The PDK used here is IHP SG13G2 with a modified .lib file: the timing, capacitance and power values were changed, while the .lef, .gds and wire RC files are unchanged. All results below are for the modified .lib, and differ from what the original PDK gives.

### src/rtl/mem_bus_ctrl.sv
// Data-memory access stage behind the MMU: runs one multi-cycle bus read or
// write with byte lanes. The pipeline is stalled until the access completes.
// Faulting or misaligned requests are rejected without a bus cycle.
//
// state  | meaning
// IDLE   | waiting for a request; faults and misalignment reported combinationally
// ACCESS | bus strobe active; wait-state counter running; timeout watchdog armed
// DONE   | strobes released, rdata_o valid, bus_err_o reports a timeout abort
module mem_bus_ctrl #(
  parameter int unsigned WAIT_CYCLES = 2,
  parameter int unsigned TIMEOUT     = 255
) (
  input  logic        clk,
  input  logic        clrn,
  input  logic        req_i,
  input  logic        we_i,
  input  logic [1:0]  size_i,
  input  logic        sign_i,
  input  logic [31:0] paddr_i,
  input  logic [31:0] wdata_i,
  input  logic        mmu_error_i,
  output logic [31:0] rdata_o,
  output logic        stall_o,
  output logic        mmu_fault_o,
  output logic        addr_err_o,
  output logic        bus_err_o,
  output logic [31:0] bus_addr_o,
  output logic [31:0] bus_wdata_o,
  output logic [3:0]  bus_be_o,
  output logic        bus_rd_o,
  output logic        bus_wr_o,
  input  logic [31:0] bus_rdata_i,
  input  logic        bus_ready_i
);

  typedef enum logic [1:0] {IDLE, ACCESS, DONE} state_t;

  localparam logic [7:0] WAIT_C  = 8'(WAIT_CYCLES);
  localparam logic [7:0] TO_LAST = 8'(TIMEOUT - 1);

  state_t      state_q, state_d;
  logic [7:0]  cnt_q, cnt_d;
  logic        we_q, we_d;
  logic [1:0]  size_q, size_d;
  logic        sign_q, sign_d;
  logic [31:0] addr_q, addr_d;
  logic [31:0] wdata_q, wdata_d;
  logic [3:0]  be_q, be_d;
  logic        rd_q, rd_d;
  logic        wr_q, wr_d;
  logic [31:0] rdata_q, rdata_d;
  logic        berr_q, berr_d;

  logic        misalign;
  logic        start;
  logic [3:0]  be_new;
  logic [31:0] wdata_new;
  logic [31:0] load_ext;
  logic [7:0]  ld_byte;
  logic [15:0] ld_half;

  // Request decode: alignment, byte lanes and lane-replicated store data.
  always_comb begin
    misalign  = 1'b0;
    be_new    = 4'b1111;
    wdata_new = wdata_i;
    case (size_i)
      2'b00: begin
        be_new    = 4'b0001 << paddr_i[1:0];
        wdata_new = {4{wdata_i[7:0]}};
      end
      2'b01: begin
        misalign  = paddr_i[0];
        be_new    = 4'b0011 << paddr_i[1:0];
        wdata_new = {2{wdata_i[15:0]}};
      end
      default: misalign = (paddr_i[1:0] != 2'b00);
    endcase
    start = req_i && !mmu_error_i && !misalign;
  end

  // Load alignment: pick the addressed lane, then sign- or zero-extend.
  always_comb begin
    ld_byte  = bus_rdata_i[{addr_q[1:0], 3'b000} +: 8];
    ld_half  = bus_rdata_i[{addr_q[1], 4'b0000} +: 16];
    load_ext = bus_rdata_i;
    case (size_q)
      2'b00:   load_ext = {{24{sign_q & ld_byte[7]}}, ld_byte};
      2'b01:   load_ext = {{16{sign_q & ld_half[15]}}, ld_half};
      default: load_ext = bus_rdata_i;
    endcase
  end

  // Next-state logic for the access sequencer and its registered outputs.
  always_comb begin
    state_d = state_q;
    cnt_d   = 8'd0;
    we_d    = we_q;
    size_d  = size_q;
    sign_d  = sign_q;
    addr_d  = addr_q;
    wdata_d = wdata_q;
    be_d    = be_q;
    rd_d    = rd_q;
    wr_d    = wr_q;
    rdata_d = rdata_q;
    berr_d  = berr_q;
    case (state_q)
      IDLE: begin
        if (start) begin
          state_d = ACCESS;
          we_d    = we_i;
          size_d  = size_i;
          sign_d  = sign_i;
          addr_d  = paddr_i;
          wdata_d = wdata_new;
          be_d    = be_new;
          rd_d    = !we_i;
          wr_d    = we_i;
        end
      end
      ACCESS: begin
        cnt_d = cnt_q + 8'd1;
        // Ready is checked before the watchdog so a coincident ready still completes.
        if (cnt_q >= WAIT_C && bus_ready_i) begin
          state_d = DONE;
          rd_d    = 1'b0;
          wr_d    = 1'b0;
          if (!we_q) rdata_d = load_ext;
        end else if (cnt_q == TO_LAST) begin
          state_d = DONE;
          rd_d    = 1'b0;
          wr_d    = 1'b0;
          berr_d  = 1'b1;
          rdata_d = 32'd0;
        end
      end
      DONE: begin
        state_d = IDLE;
        berr_d  = 1'b0;
      end
      default: state_d = IDLE;
    endcase
  end

  // State and output registers; reset abandons any transfer in flight.
  always_ff @(posedge clk or negedge clrn) begin
    if (!clrn) begin
      state_q <= IDLE;
      cnt_q   <= 8'd0;
      we_q    <= 1'b0;
      size_q  <= 2'b00;
      sign_q  <= 1'b0;
      addr_q  <= 32'd0;
      wdata_q <= 32'd0;
      be_q    <= 4'd0;
      rd_q    <= 1'b0;
      wr_q    <= 1'b0;
      rdata_q <= 32'd0;
      berr_q  <= 1'b0;
    end else begin
      state_q <= state_d;
      cnt_q   <= cnt_d;
      we_q    <= we_d;
      size_q  <= size_d;
      sign_q  <= sign_d;
      addr_q  <= addr_d;
      wdata_q <= wdata_d;
      be_q    <= be_d;
      rd_q    <= rd_d;
      wr_q    <= wr_d;
      rdata_q <= rdata_d;
      berr_q  <= berr_d;
    end
  end

  // The IDLE-cycle indications are gated by clrn so reset forces them low at once.
  assign stall_o     = (state_q == ACCESS) || (clrn && state_q == IDLE && start);
  assign mmu_fault_o = clrn && state_q == IDLE && req_i && mmu_error_i;
  assign addr_err_o  = clrn && state_q == IDLE && req_i && !mmu_error_i && misalign;
  assign bus_err_o   = berr_q;
  assign rdata_o     = rdata_q;
  assign bus_addr_o  = {addr_q[31:2], 2'b00};
  assign bus_wdata_o = wdata_q;
  assign bus_be_o    = be_q;
  assign bus_rd_o    = rd_q;
  assign bus_wr_o    = wr_q;

endmodule

### config.mk
export PLATFORM = ihp-sg13g2
export DESIGN_NAME = mem_bus_ctrl
export DESIGN_NICKNAME = d
export VERILOG_FILES = /design/src/rtl/mem_bus_ctrl.sv
export SDC_FILE = /design/constraint.sdc
export NUM_CORES = 1
export LEC_CHECK = 0
export BUFFER_PORTS_ARGS = -buffer_cell sg13g2_buf_2
export CORE_UTILIZATION = 52
export CTS_CLUSTER_SIZE = 8
export DETAILED_ROUTE_END_ITERATION = 8
export GPL_ROUTABILITY_DRIVEN = 0
export LIB_FILES = /design/modified/sg13g2_stdcell_typ_1p20V_25C.lib
export PLACE_DENSITY = 0.82
export SETUP_SLACK_MARGIN = 0.4
export SLEW_MARGIN = 20
export SYNTH_ARGS = -nofsm -noshare
export SYNTH_HDL_FRONTEND = slang
export SYNTH_SLANG_ARGS = --single-unit
### constraint.sdc
create_clock -name clk -period 1.5 [get_ports clk]
set_clock_uncertainty 0.1 [all_clocks]
set_input_delay 0.15 -clock clk [delete_from_list [all_inputs] [get_ports clk]]
set_output_delay 0.15 -clock clk [all_outputs]
set_load 0.05 [all_outputs]
### ihp-sg13g2_excerpts/config.mk
# Excerpt of ihp-sg13g2/config.mk
# The design's config.mk overrides what is set with ?=.
export DONT_USE_CELLS += \
sg13g2_lgcp_1 \
sg13g2_sighold \
sg13g2_slgcp_1 \
sg13g2_dfrbp_2
export IO_PLACER_V ?= Metal2
export IO_PLACER_H ?= Metal3
export MIN_ROUTING_LAYER    ?= Metal2
export MAX_ROUTING_LAYER    ?= Metal5
### ihp-sg13g2_excerpts/tech.lef
# Excerpt of ihp-sg13g2/lef/sg13g2_tech.lef
LAYER Metal2
  TYPE ROUTING ;
  DIRECTION VERTICAL ;
  PITCH 0.48 ;
  WIDTH 0.20 ;
END Metal2
LAYER Metal3
  TYPE ROUTING ;
  DIRECTION HORIZONTAL ;
  PITCH 0.42 ;
  WIDTH 0.20 ;
END Metal3
LAYER Metal4
  TYPE ROUTING ;
  DIRECTION VERTICAL ;
  PITCH 0.48 ;
  WIDTH 0.20 ;
END Metal4
LAYER Metal5
  TYPE ROUTING ;
  DIRECTION HORIZONTAL ;
  PITCH 0.42 ;
  WIDTH 0.20 ;
END Metal5
# Excerpt of ihp-sg13g2/lef/sg13g2_stdcell.lef
SITE CoreSite
  CLASS CORE ;
  SIZE 0.48 BY 3.78 ;
END CoreSite
### ihp-sg13g2_excerpts/setRC.tcl
# Excerpt of ihp-sg13g2/setRC.tcl
# Resistance in kohm and capacitance in pF, per um of wire. Final timing uses extracted values instead.
set_layer_rc -layer Metal2 -resistance 2.53519E-03 -capacitance 1.69121E-04
set_layer_rc -layer Metal3 -resistance 1.54329E-03 -capacitance 1.82832E-04
set_layer_rc -layer Metal4 -resistance 6.31424E-04 -capacitance 1.66454E-04
set_layer_rc -layer Metal5 -resistance 6.84051E-04 -capacitance 8.57431E-05
set_wire_rc -signal -resistance 2.07259E-03 -capacitance 1.73072E-04
set_wire_rc -clock -resistance 2.48603E-03 -capacitance 1.44812E-04
### ihp-sg13g2_excerpts/modified/cells.lib
/* modified .lib (not the original values) */
/* An excerpt, not the whole library; the values are the modified ones that the flow read. Cells:
   for some kinds of gate, the type with the most instances after synthesis. Some cells of the worst
   setup path after layout are included. Delay tables are given for some arcs of that path, cut to
   the rows and columns near its slews and loads. Of an arc's conditions, only those that set its
   delay on the path are kept. The other tables are samples, cut to their first index points.
   Everything else is left out. */
/* /design/modified/sg13g2_stdcell_typ_1p20V_25C.lib (modified) */
library (sg13g2_stdcell_typ_1p20V_25C) {
  delay_model : table_lookup;
  capacitive_load_unit (1,pf);
  leakage_power_unit : "1pW";
  time_unit : "1ns";
  voltage_unit : "1V";
  nom_voltage : 1.2;
  power_lut_template (POWER_7x7ds1) {
    variable_1 : input_transition_time;
    variable_2 : total_output_net_capacitance;
  }
  lu_table_template (TIMING_DELAY_7x7ds1) {
    variable_1 : input_net_transition;
    variable_2 : total_output_net_capacitance;
  }
  power_lut_template (passive_POWER_7x1ds1) {
    variable_1 : input_transition_time;
  }
  cell (sg13g2_a21o_1) {
    area : 12.7008;
    pin (X) {
      direction : "output";
      function : "((A1*A2)+B1)";
      timing () {
        related_pin : "A2";
        timing_sense : positive_unate;
        timing_type : combinational;
        when : "!B1";
        cell_fall (TIMING_DELAY_7x7ds1) {
          index_1 ("0.0186, 0.0966");
          index_2 ("0.001, 0.0234");
          values ( \
            "0.0784313, 0.128726", \
            "0.102807, 0.153615" \
          );
        }
      }
    }
    pin (A1) {
      direction : "input";
      capacitance : 0.00260888;
    }
    pin (A2) {
      direction : "input";
      capacitance : 0.00269505;
    }
    pin (B1) {
      direction : "input";
      capacitance : 0.00252636;
    }
  }
  cell (sg13g2_a21oi_1) {
    area : 9.072;
    cell_leakage_power : 145.386;
    pin (Y) {
      direction : "output";
      function : "!((A1*A2)+B1)";
      internal_power () {
        related_pin : "B1";
        rise_power (POWER_7x7ds1) {
          index_1 ("0.0186, 0.0966, 0.174");
          index_2 ("0.001, 0.0234");
          values ( \
            "0.00310874, 0.003729", \
            "0.00302634, 0.00338401", \
            "0.00323981, 0.0032779" \
          );
        }
      }
    }
    pin (A1) {
      direction : "input";
      capacitance : 0.00289336;
    }
    pin (A2) {
      direction : "input";
      capacitance : 0.00292751;
    }
    pin (B1) {
      direction : "input";
      capacitance : 0.00276316;
    }
  }
  cell (sg13g2_and2_1) {
    area : 9.072;
    cell_leakage_power : 96.327;
    pin (X) {
      direction : "output";
      function : "(A*B)";
    }
    pin (A) {
      direction : "input";
      capacitance : 0.00200862;
    }
    pin (B) {
      direction : "input";
      capacitance : 0.00200353;
    }
  }
  cell (sg13g2_and4_1) {
    area : 14.5152;
    pin (X) {
      direction : "output";
      function : "(A*B*C*D)";
      timing () {
        related_pin : "D";
        timing_sense : positive_unate;
        timing_type : combinational;
        cell_rise (TIMING_DELAY_7x7ds1) {
          index_1 ("0.0966, 0.174");
          index_2 ("0.001, 0.0234");
          values ( \
            "0.100571, 0.150509", \
            "0.112888, 0.163453" \
          );
        }
      }
    }
    pin (A) {
      direction : "input";
      capacitance : 0.00187212;
    }
    pin (B) {
      direction : "input";
      capacitance : 0.00197167;
    }
    pin (C) {
      direction : "input";
      capacitance : 0.00196804;
    }
    pin (D) {
      direction : "input";
      capacitance : 0.00197433;
    }
  }
  cell (sg13g2_buf_1) {
    area : 7.2576;
    cell_leakage_power : 122.452;
    pin (X) {
      direction : "output";
      function : "A";
    }
    pin (A) {
      direction : "input";
      capacitance : 0.00201442;
    }
  }
  cell (sg13g2_buf_4) {
    area : 14.5152;
    pin (X) {
      direction : "output";
      function : "A";
      timing () {
        related_pin : "A";
        timing_sense : positive_unate;
        timing_type : combinational;
        cell_fall (TIMING_DELAY_7x7ds1) {
          index_1 ("0.0186, 0.0966, 0.174");
          index_2 ("0.001, 0.0936");
          values ( \
            "0.0480823, 0.0975174", \
            "0.0768807, 0.127092", \
            "0.0958843, 0.147702" \
          );
        }
      }
    }
    pin (A) {
      direction : "input";
      capacitance : 0.00329491;
    }
  }
  cell (sg13g2_dfrbpq_1) {
    area : 48.9888;
    cell_leakage_power : 684.091;
    pin (Q) {
      direction : "output";
      function : "IQ";
      timing () {
        related_pin : "CLK";
        timing_sense : non_unate;
        timing_type : rising_edge;
        cell_rise (TIMING_DELAY_7x7ds1) {
          index_1 ("0.0186, 0.0966, 0.174");
          index_2 ("0.001, 0.0234, 0.039, 0.0648");
          values ( \
            "0.135991, 0.192754, 0.230439, 0.292966", \
            "0.168678, 0.225941, 0.263727, 0.325942", \
            "0.19101, 0.248168, 0.285944, 0.34815" \
          );
        }
      }
    }
    pin (CLK) {
      direction : "input";
      capacitance : 0.00310204;
      internal_power () {
        rise_power (passive_POWER_7x1ds1) {
          index_1 ("0.0186, 0.0966, 0.174");
          values ( \
            "0.017233, 0.0166304, 0.0166716" \
          );
        }
      }
    }
    pin (D) {
      direction : "input";
      capacitance : 0.00158997;
    }
    pin (RESET_B) {
      direction : "input";
      capacitance : 0.00569706;
    }
    ff (IQ,IQN) {
      clear : "RESET_B'";
      clocked_on : "CLK";
      next_state : "D";
    }
  }
  cell (sg13g2_inv_1) {
    area : 5.4432;
    cell_leakage_power : 54.1828;
    pin (Y) {
      direction : "output";
      function : "!(A)";
      timing () {
        related_pin : "A";
        timing_sense : negative_unate;
        timing_type : combinational;
        cell_rise (TIMING_DELAY_7x7ds1) {
          index_1 ("0.0186, 0.0966");
          index_2 ("0.001, 0.0234");
          values ( \
            "0.0178913, 0.0738603", \
            "0.0346551, 0.11082" \
          );
        }
      }
    }
    pin (A) {
      direction : "input";
      capacitance : 0.00309685;
    }
  }
  cell (sg13g2_mux2_1) {
    area : 18.144;
    cell_leakage_power : 330.094;
    pin (X) {
      direction : "output";
      function : "(!S*A0)+(S*A1)";
      timing () {
        related_pin : "A0";
        timing_sense : positive_unate;
        timing_type : combinational;
        cell_rise (TIMING_DELAY_7x7ds1) {
          index_1 ("0.0186, 0.0966");
          index_2 ("0.001, 0.0234, 0.039");
          values ( \
            "0.0544337, 0.103091, 0.133675", \
            "0.0789026, 0.127789, 0.15844" \
          );
        }
      }
      internal_power () {
        related_pin : "S";
        rise_power (POWER_7x7ds1) {
          index_1 ("0.0186, 0.0966, 0.174");
          index_2 ("0.001, 0.0234");
          values ( \
            "0.0102568, 0.0106868", \
            "0.0101535, 0.0105618", \
            "0.0101183, 0.0104465" \
          );
        }
      }
    }
    pin (A0) {
      direction : "input";
      capacitance : 0.00266933;
    }
    pin (A1) {
      direction : "input";
      capacitance : 0.00276923;
    }
    pin (S) {
      direction : "input";
      capacitance : 0.0048483;
    }
  }
  cell (sg13g2_nand2_1) {
    area : 7.2576;
    cell_leakage_power : 121.056;
    pin (Y) {
      direction : "output";
      function : "!(A*B)";
    }
    pin (A) {
      direction : "input";
      capacitance : 0.0032611;
    }
    pin (B) {
      direction : "input";
      capacitance : 0.00336528;
    }
  }
  cell (sg13g2_nand4_1) {
    area : 10.8864;
    pin (Y) {
      direction : "output";
      function : "!(A*B*C*D)";
      timing () {
        related_pin : "A";
        timing_sense : negative_unate;
        timing_type : combinational;
        cell_fall (TIMING_DELAY_7x7ds1) {
          index_1 ("0.0186, 0.0966, 0.174");
          index_2 ("0.001, 0.0234, 0.039");
          values ( \
            "0.0577136, 0.238572, 0.362302", \
            "0.0841166, 0.272196, 0.39639", \
            "0.10272, 0.305772, 0.430748" \
          );
        }
      }
    }
    pin (A) {
      direction : "input";
      capacitance : 0.00324426;
    }
    pin (B) {
      direction : "input";
      capacitance : 0.00340168;
    }
    pin (C) {
      direction : "input";
      capacitance : 0.00342285;
    }
    pin (D) {
      direction : "input";
      capacitance : 0.00338925;
    }
  }
  cell (sg13g2_nor2_1) {
    area : 7.2576;
    cell_leakage_power : 102.825;
    pin (Y) {
      direction : "output";
      function : "!(A+B)";
      timing () {
        related_pin : "A";
        timing_sense : negative_unate;
        timing_type : combinational;
        cell_rise (TIMING_DELAY_7x7ds1) {
          index_1 ("0.0186, 0.0966");
          index_2 ("0.001, 0.0234");
          values ( \
            "0.0272661, 0.112396", \
            "0.0426469, 0.132626" \
          );
        }
      }
    }
    pin (A) {
      direction : "input";
      capacitance : 0.00325353;
    }
    pin (B) {
      direction : "input";
      capacitance : 0.00312339;
    }
  }
  cell (sg13g2_o21ai_1) {
    area : 9.072;
    cell_leakage_power : 89.9144;
    pin (Y) {
      direction : "output";
      function : "!((A1+A2)*B1)";
      timing () {
        related_pin : "A2";
        timing_sense : negative_unate;
        timing_type : combinational;
        cell_rise (TIMING_DELAY_7x7ds1) {
          index_1 ("0.0966, 0.174");
          index_2 ("0.001, 0.0234");
          values ( \
            "0.0562543, 0.161275", \
            "0.0694669, 0.183549" \
          );
        }
      }
    }
    pin (A1) {
      direction : "input";
      capacitance : 0.00370871;
    }
    pin (A2) {
      direction : "input";
      capacitance : 0.00367466;
    }
    pin (B1) {
      direction : "input";
      capacitance : 0.00353059;
    }
  }
  cell (sg13g2_or3_1) {
    area : 12.7008;
    cell_leakage_power : 124.361;
    pin (X) {
      direction : "output";
      function : "(A+B+C)";
      timing () {
        related_pin : "A";
        timing_sense : positive_unate;
        timing_type : combinational;
        cell_rise (TIMING_DELAY_7x7ds1) {
          index_1 ("0.0186, 0.0966");
          index_2 ("0.001, 0.0234, 0.039");
          values ( \
            "0.0645564, 0.132197, 0.175907", \
            "0.105442, 0.173477, 0.217147" \
          );
        }
      }
    }
    pin (A) {
      direction : "input";
      capacitance : 0.00241263;
    }
    pin (B) {
      direction : "input";
      capacitance : 0.0023507;
    }
    pin (C) {
      direction : "input";
      capacitance : 0.00223486;
    }
  }
  cell (sg13g2_tielo) {
    area : 7.2576;
    cell_leakage_power : 49.7493;
    pin (L_LO) {
      direction : "output";
      function : "0";
    }
  }
  cell (sg13g2_xnor2_1) {
    area : 14.5152;
    cell_leakage_power : 294.098;
    pin (Y) {
      direction : "output";
      function : "!(A^B)";
      timing () {
        related_pin : "A";
        timing_sense : non_unate;
        timing_type : combinational;
        cell_rise (TIMING_DELAY_7x7ds1) {
          index_1 ("0.0186, 0.0966, 0.174");
          index_2 ("0.001, 0.0234");
          values ( \
            "0.0467806, 0.160317", \
            "0.0704665, 0.187981", \
            "0.0851806, 0.211876" \
          );
        }
      }
    }
    pin (A) {
      direction : "input";
      capacitance : 0.00607153;
    }
    pin (B) {
      direction : "input";
      capacitance : 0.00549537;
    }
  }
}
(results with the modified .lib)
* Word-level counts from Yosys, hierarchy flattened
Index checks and enable logic that the tools add are counted.
Operators by class: add/subtract/negate cells 1, $lt $le $gt $ge 1, equal/unequal tests 10, shift-type cells 4, muxes and demuxes 21, bitwise gates (word level) 2, reductions and logical operators 25
Operator list (count):
- 32-bit one-hot mux with 2 select lines | 2
- 32-bit 2-to-1 mux | 3
- 32-bit by 6-bit indexed part select with 16-bit output | 1
- 32-bit by 6-bit indexed part select with 8-bit output | 1
- 1-bit logical AND | 9
- 3-bit AND reduction | 3
- 8-bit by 1-bit adder with 8-bit output (second input constant) | 1
- 8-bit equality test (second input constant) | 1
- 8-bit by 2-bit >= comparator with 1-bit output (second input constant) | 1
- 8-bit 2-to-1 mux | 1
- 2-bit inequality test (second input constant) | 4
- 1-bit one-hot mux with 2 select lines | 4
- 4-bit one-hot mux with 2 select lines | 1
- 2-bit nonzero test | 4
- 2-bit by 1-bit equality test with 1-bit output (second input constant) | 3
- 2-bit logical NOT | 3
- 1-bit 2-to-1 mux | 6
- 2-bit 2-to-1 mux | 3
- 2-bit one-hot mux with 2 select lines | 1
- 2-bit AND reduction | 2
- 1-bit by 2-bit << shifter with 4-bit output (first input constant) | 1
- 2-bit by 2-bit << shifter with 4-bit output (first input constant) | 1
- 1-bit logical NOT | 3
- 3-bit inequality test (second input constant) | 1
- other kinds (3) | 4
Storage, ports and cells: bits in registers 117, input port bits 105, output and inout port bits 106

* Longest topological paths before layout
word-level depth 6, gate-level depth with buffers 8

* Worst setup path after synthesis
Ideal clock, no wire load.
path kind reg2reg, from register state_q[1], to register addr_q[15], library setup time 0.103 ns, arrival 0.858 ns, path slack 0.439 ns, cell stages (with the launch flop) 8, path buffers 3, cell sequence dfrbpq_1 > nand2b_1 > or3_1 > buf_1 > nor2_1 > buf_1 > buf_1 > mux2_1
On the way: longest elaborated chain between the ends 2
Ends and longest elaborated chain:
- from (decl) | RTL line 41 | state_t state_q, state_d;
- from (signal assigned) | RTL line 162 | state_q <= state_d;
- 2-bit logical NOT | RTL line 108 | case (state_q)
- 2-bit AND reduction (no line)
- to (signal assigned) | RTL line 167 | addr_q <= addr_d;
- to (decl) | RTL line 46 | logic [31:0] addr_q, addr_d;
Every way passes these cells. A chain may end at the register's enable or synchronous reset.

* Worst setup path after layout
from register cnt_q[2], to register rdata_q[27], in the netlist rdata_o[27]
On the way: longest elaborated chain between the ends 4
Ends and longest elaborated chain:
- from (decl) | RTL line 42 | logic [7:0] cnt_q, cnt_d;
- from (signal assigned) | RTL line 163 | cnt_q <= cnt_d;
- 8-bit by 2-bit >= comparator with 1-bit output | RTL line 125 | if (cnt_q >= WAIT_C && bus_ready_i) begin
- 1-bit logical AND | RTL line 125
- 2-bit inequality test (no line) / 2-bit nonzero test (equally long branches)
- 3-bit AND reduction (no line)
- to (signal assigned) | RTL line 172 | rdata_q <= rdata_d;
- to (decl) | RTL line 51 | logic [31:0] rdata_q, rdata_d;
Parallel ways exist; a longest one is shown, timed or not.

* The excerpt's cells in the synthesized netlist
Instances and area:
- dfrbpq_1 | count 117, area 5731.7 um^2
- a21oi_1 | count 84, area 762.0 um^2
- buf_1 | count 68, area 493.5 um^2
- nand2_1 | count 58, area 420.9 um^2
- a21o_1 | count 48, area 609.6 um^2
- mux2_1 | count 42, area 762.0 um^2
- o21ai_1 | count 39, area 353.8 um^2
- nor2_1 | count 26, area 188.7 um^2
- inv_1 | count 10, area 54.4 um^2
- and2_1 | count 5, area 45.4 um^2
- xnor2_1 | count 4, area 58.1 um^2
- buf_4 | count 3, area 43.5 um^2
- and4_1 | count 2, area 29.0 um^2
- nand4_1 | count 2, area 21.8 um^2
- or3_1 | count 1, area 12.7 um^2
- tielo | count 1, area 7.3 um^2
- types not in the excerpt (13) | count 86, area 890.3 um^2
- all cells | count 596, area 10484.9 um^2

* Cell delays on the worst setup path of the routed design
With extracted wires. A load is pins plus wire; the timer also models wire resistance, so a delay can differ from the table's value at that load.
Start of the path: path kind reg2reg, launch clock arrival 0.2511 ns
Arcs:
- dfrbpq_1 | pins CLK -> Q, edges rise -> rise, wire delay to the input 0.0000 ns, slew at the input 0.0176 ns, output load 0.0276 pF, cell delay 0.2022 ns, arrival at the output 0.4533 ns
- and4_1 | pins D -> X, edges rise -> rise, wire delay to the input 0.0002 ns, slew at the input 0.1024 ns, output load 0.0081 pF, cell delay 0.1173 ns, arrival at the output 0.5708 ns
- nand4_1 | pins A -> Y, edges rise -> fall, wire delay to the input 0.0001 ns, slew at the input 0.0340 ns, output load 0.0114 pF, cell delay 0.1477 ns, arrival at the output 0.7186 ns
- o21ai_1 | pins A2 -> Y, edges fall -> rise, wire delay to the input 0.0002 ns, slew at the input 0.1635 ns, output load 0.0142 pF, cell delay 0.1343 ns, arrival at the output 0.8531 ns
- nand2_2 | pins B -> Y, edges rise -> fall, wire delay to the input 0.0002 ns, slew at the input 0.1172 ns, output load 0.0043 pF, cell delay 0.0700 ns, arrival at the output 0.9233 ns
- buf_4 | pins A -> X, edges fall -> fall, wire delay to the input 0.0000 ns, slew at the input 0.0361 ns, output load 0.0396 pF, cell delay 0.0747 ns, arrival at the output 0.9980 ns
- buf_1 | pins A -> X, edges fall -> fall, wire delay to the input 0.0008 ns, slew at the input 0.0339 ns, output load 0.0324 pF, cell delay 0.1034 ns, arrival at the output 1.1021 ns
- a21o_1 | pins A2 -> X, edges fall -> fall, wire delay to the input 0.0001 ns, slew at the input 0.0814 ns, output load 0.0047 pF, cell delay 0.1065 ns, arrival at the output 1.2088 ns
At the end point: arrival 1.2088 ns, data required time 1.5493 ns, path slack 0.3405 ns

(results with the modified .lib)
==> metrics <==
Root Buffer=buf_8; DRC errors left=0; nets@finish=approximately 1000; H-tree lvl count=5; I/O Buffers=208; diode count=0; total CTS buffers=just under 50; worst slew pin tran=around 0.22 ns; Slew HR=0.914; grt ovf=0; Die Area=0.0313 mm2; commonest non-fill, non-tap cell in the layout=buf_2; first-pass GRT wire length=42.0 mm; Worst Path Arrival=1.21 ns; Synth Flop Type=dfrbpq_1; Cell Pwr Density=approximately 1300 mW/mm2; R2R depth=7; share of layout cells above drive strength 1=0.325; gr usage total=0.118; Mapped Area=about 0.010 mm2; area after detailed placement=roughly 0.012 mm2; flop2flop setup slack=around 0.34 ns; Final Slew Violations=0; placed cells=799; vias per cell=around 6.0; CTS max path bufs=3; Synth cell types=29; Site Rows=37; switching power=5030 uW; DR WL/cell=between 20 and 30 um; most frequent cells in the layout=buf_2, dfrbpq_1, a21oi_1, dlygate4sd3_1, buf_1; Pint=14900 uW; wire length on Metal4=1.17 mm; crit path capture=rdata_o[27]; WL Metal2=approximately 15 mm; CP endpoint kind=flop; initial antenna violation count=0; Synth warnings=1; CTS tree=built; critical path class=reg2reg; Syn Area/Cell=17.6 um2; P&R area growth vs syn=47.4%; final worst path period need=~1.2 ns; Max Cap Viol=0; RR Startpoint=cnt_q[2]; RSZ-0062 raised after global routing=yes; Flop pwr share=0.486; Final Hold Viols=0; CP Launch Type=flop; clk sinks=between 100 and 150; TNS Setup=0 ns; vias in the first global route=between 5000 and 6000; I/O pins=211; Critical Path Source=cnt_q[2]; initial core utilization=0.529; final period utilization=0.773; initial drt markers=approximately 420; synthesized instance count=~600; Reg2Reg Capture Point=rdata_o[27]; Seq/Total Area, Yosys=0.547; Die Y=about 180 um; core area=0.0198 mm2; antenna-violating nets left=0; max-fanout violation count=1; largest net degree at the start of global routing=17; CP Data Required Time=roughly 1.6 ns; via count=between 5000 and 6000; Leak Pwr=~0.46 uW; # Taps=0; Final HPWL DP=roughly 20 mm; #FFs+latches synth=117; fill cell count=approximately 730; run status=finished with violations; Logic pwr share=0.265; Sw Share=0.252; fmax=approximately 860 MHz; worst-skew pair later-pin latency=0.25 ns; Reg clk slew, reported paths=0.02 ns; DR pass1 iterations=5; final setup violation count=0; crit path max fanout=8; Min-Delay Path Class=in2reg; failing checks=max-fanout violations; Cell Count, Final, Fillers Out=953; Max rail drop VDD=between 20000 and 30000 uV; DRT Wirelength=28.4 mm; Clk network pwr share=0.249; finished layout cell area=0.0155 mm2; DR WL Metal3=~12 mm; Die W=177 um
## registers in the layout (all words and copies together) (netlist names)
register / flops
size_q: 2
we_q: 1
bus_rd_o: 1
state_q: 2
addr_q: 32
cnt_q: 8
bus_wdata_o: 32
bus_wr_o: 1
bus_err_o: 1
sign_q: 1
bus_be_o: 4
rdata_o: 32
## critical path, stage by stage (launching register included)
cell and delay, ns:
dfrbpq_1 0.20, and4_1 0.12, nand4_1 0.15, o21ai_1 0.13
nand2_2 0.07, buf_4 0.07, buf_1 0.10, a21o_1 0.11
## cells by family (layout without fill, tap and decap cells)
family                 count (synthesis)  count (layout)  synth area share
buffers and inverters                 89             445            0.0647
flip-flops                           117             117             0.547
other                                  1               2          0.000692
AND/OR/NAND/NOR                      153             153             0.124
XOR/XNOR                               8               8            0.0111
AO/OA/AOI/OAI                        186             186             0.180
multiplexers                          42              42            0.0727
## through the flow
| step | total power, uW | hold slack, ns | setup slack [ns] | util |
|---|---|---|---|---|
| finish | 19900 | 0.0128 | 0.341 | 0.781 |
| CTS | 19800 | 0.00171 | 0.362 | 0.773 |
| global route | 20500 | 0.00221 | 0.273 | 0.781 |
| global placement | 14500 | 0.132 | 0.284 | 0.621 |
| floorplan | 13200 | 0.110 | 0.439 | - |
| detailed placement | 14700 | 0.136 | 0.214 | 0.621 |
## worst min-delay path by stage
| stage | startpoint | end | slack [ns] | cells after the start |
|---|---|---|---|---|
| 3_5_place_dp | bus_wdata_o[31] | bus_wdata_o[31] | 0.14 | 2 |
| 6_report | wdata_i[8] | bus_wdata_o[8] | 0.01 | 4 |
| 2_1_floorplan | we_i | bus_rd_o | 0.11 | 1 |
| 5_1_grt | bus_rdata_i[0] | rdata_o[0] | 0.002 | 4 |
| 3_3_place_gp | bus_wdata_o[30] | bus_wdata_o[30] | 0.13 | 2 |
| 4_1_cts | bus_rdata_i[6] | rdata_o[6] | 0.002 | 4 |
## power groups by stage
stage | clock, uW | sequential (uW) | combinational (uW)
final | 4960 | 9700 | 5290
after global routing | 5150 | 9790 | 5560
after CTS | 4970 | 9670 | 5200
after detailed placement | 0 | 9680 | 4970
after global placement | 0 | 9660 | 4860
after floorplan | 0 | 10700 | 2540
## area by class of cell
| cell class | count | area (um2) | share of cell area |
|---|---|---|---|
| multi-input combinational | 389 | 4140 | 0.268 |
| clock buffer | 60 | 1660 | 0.108 |
| sequential | 117 | 5740 | 0.371 |
| timing repair buffer | 375 | 3850 | 0.249 |
| tie | 2 | 14.5 | 0.000939 |
| inverter | 10 | 56.2 | 0.00364 |
## cell usage after synthesis (5+ instances only)
cell      count  area [um2]
dfrbpq_1    117        5730
a21oi_1      84         762
buf_1        68         494
nand2_1      58         421
a21o_1       48         610
mux2_1       42         762
o21ai_1      39         354
nor2_1       26         189
nor2b_1      20         181
a22oi_1      15         163
nand2b_1     12         109
inv_1        10        54.4
nand3b_1      8         102
buf_2         7        63.5
nand3_1       7        63.5
nor3_1        7        63.5
and2_1        5        45.4
## metal layers
metal	GRT usage	vias up	part of all wire
Metal1	-	2820	-
Metal2	0.302	2708	0.53
Metal3	0.181	188	0.43
Metal4	0.00289	2	0.041
Metal5	0	-	0.00039
## repair_timing
| item | in CTS | in global routing |
|---|---|---|
| setup endpoints to repair | 86 | 86 |
| hold endpoints to repair | 73 | 0 |
| gates resized for setup | 14 | 26 |
| hold buffers | 71 | 0 |
| pin swaps | 8 | 7 |
| setup buffers | 16 | 7 |
Power figures use the tool's default switching activity.
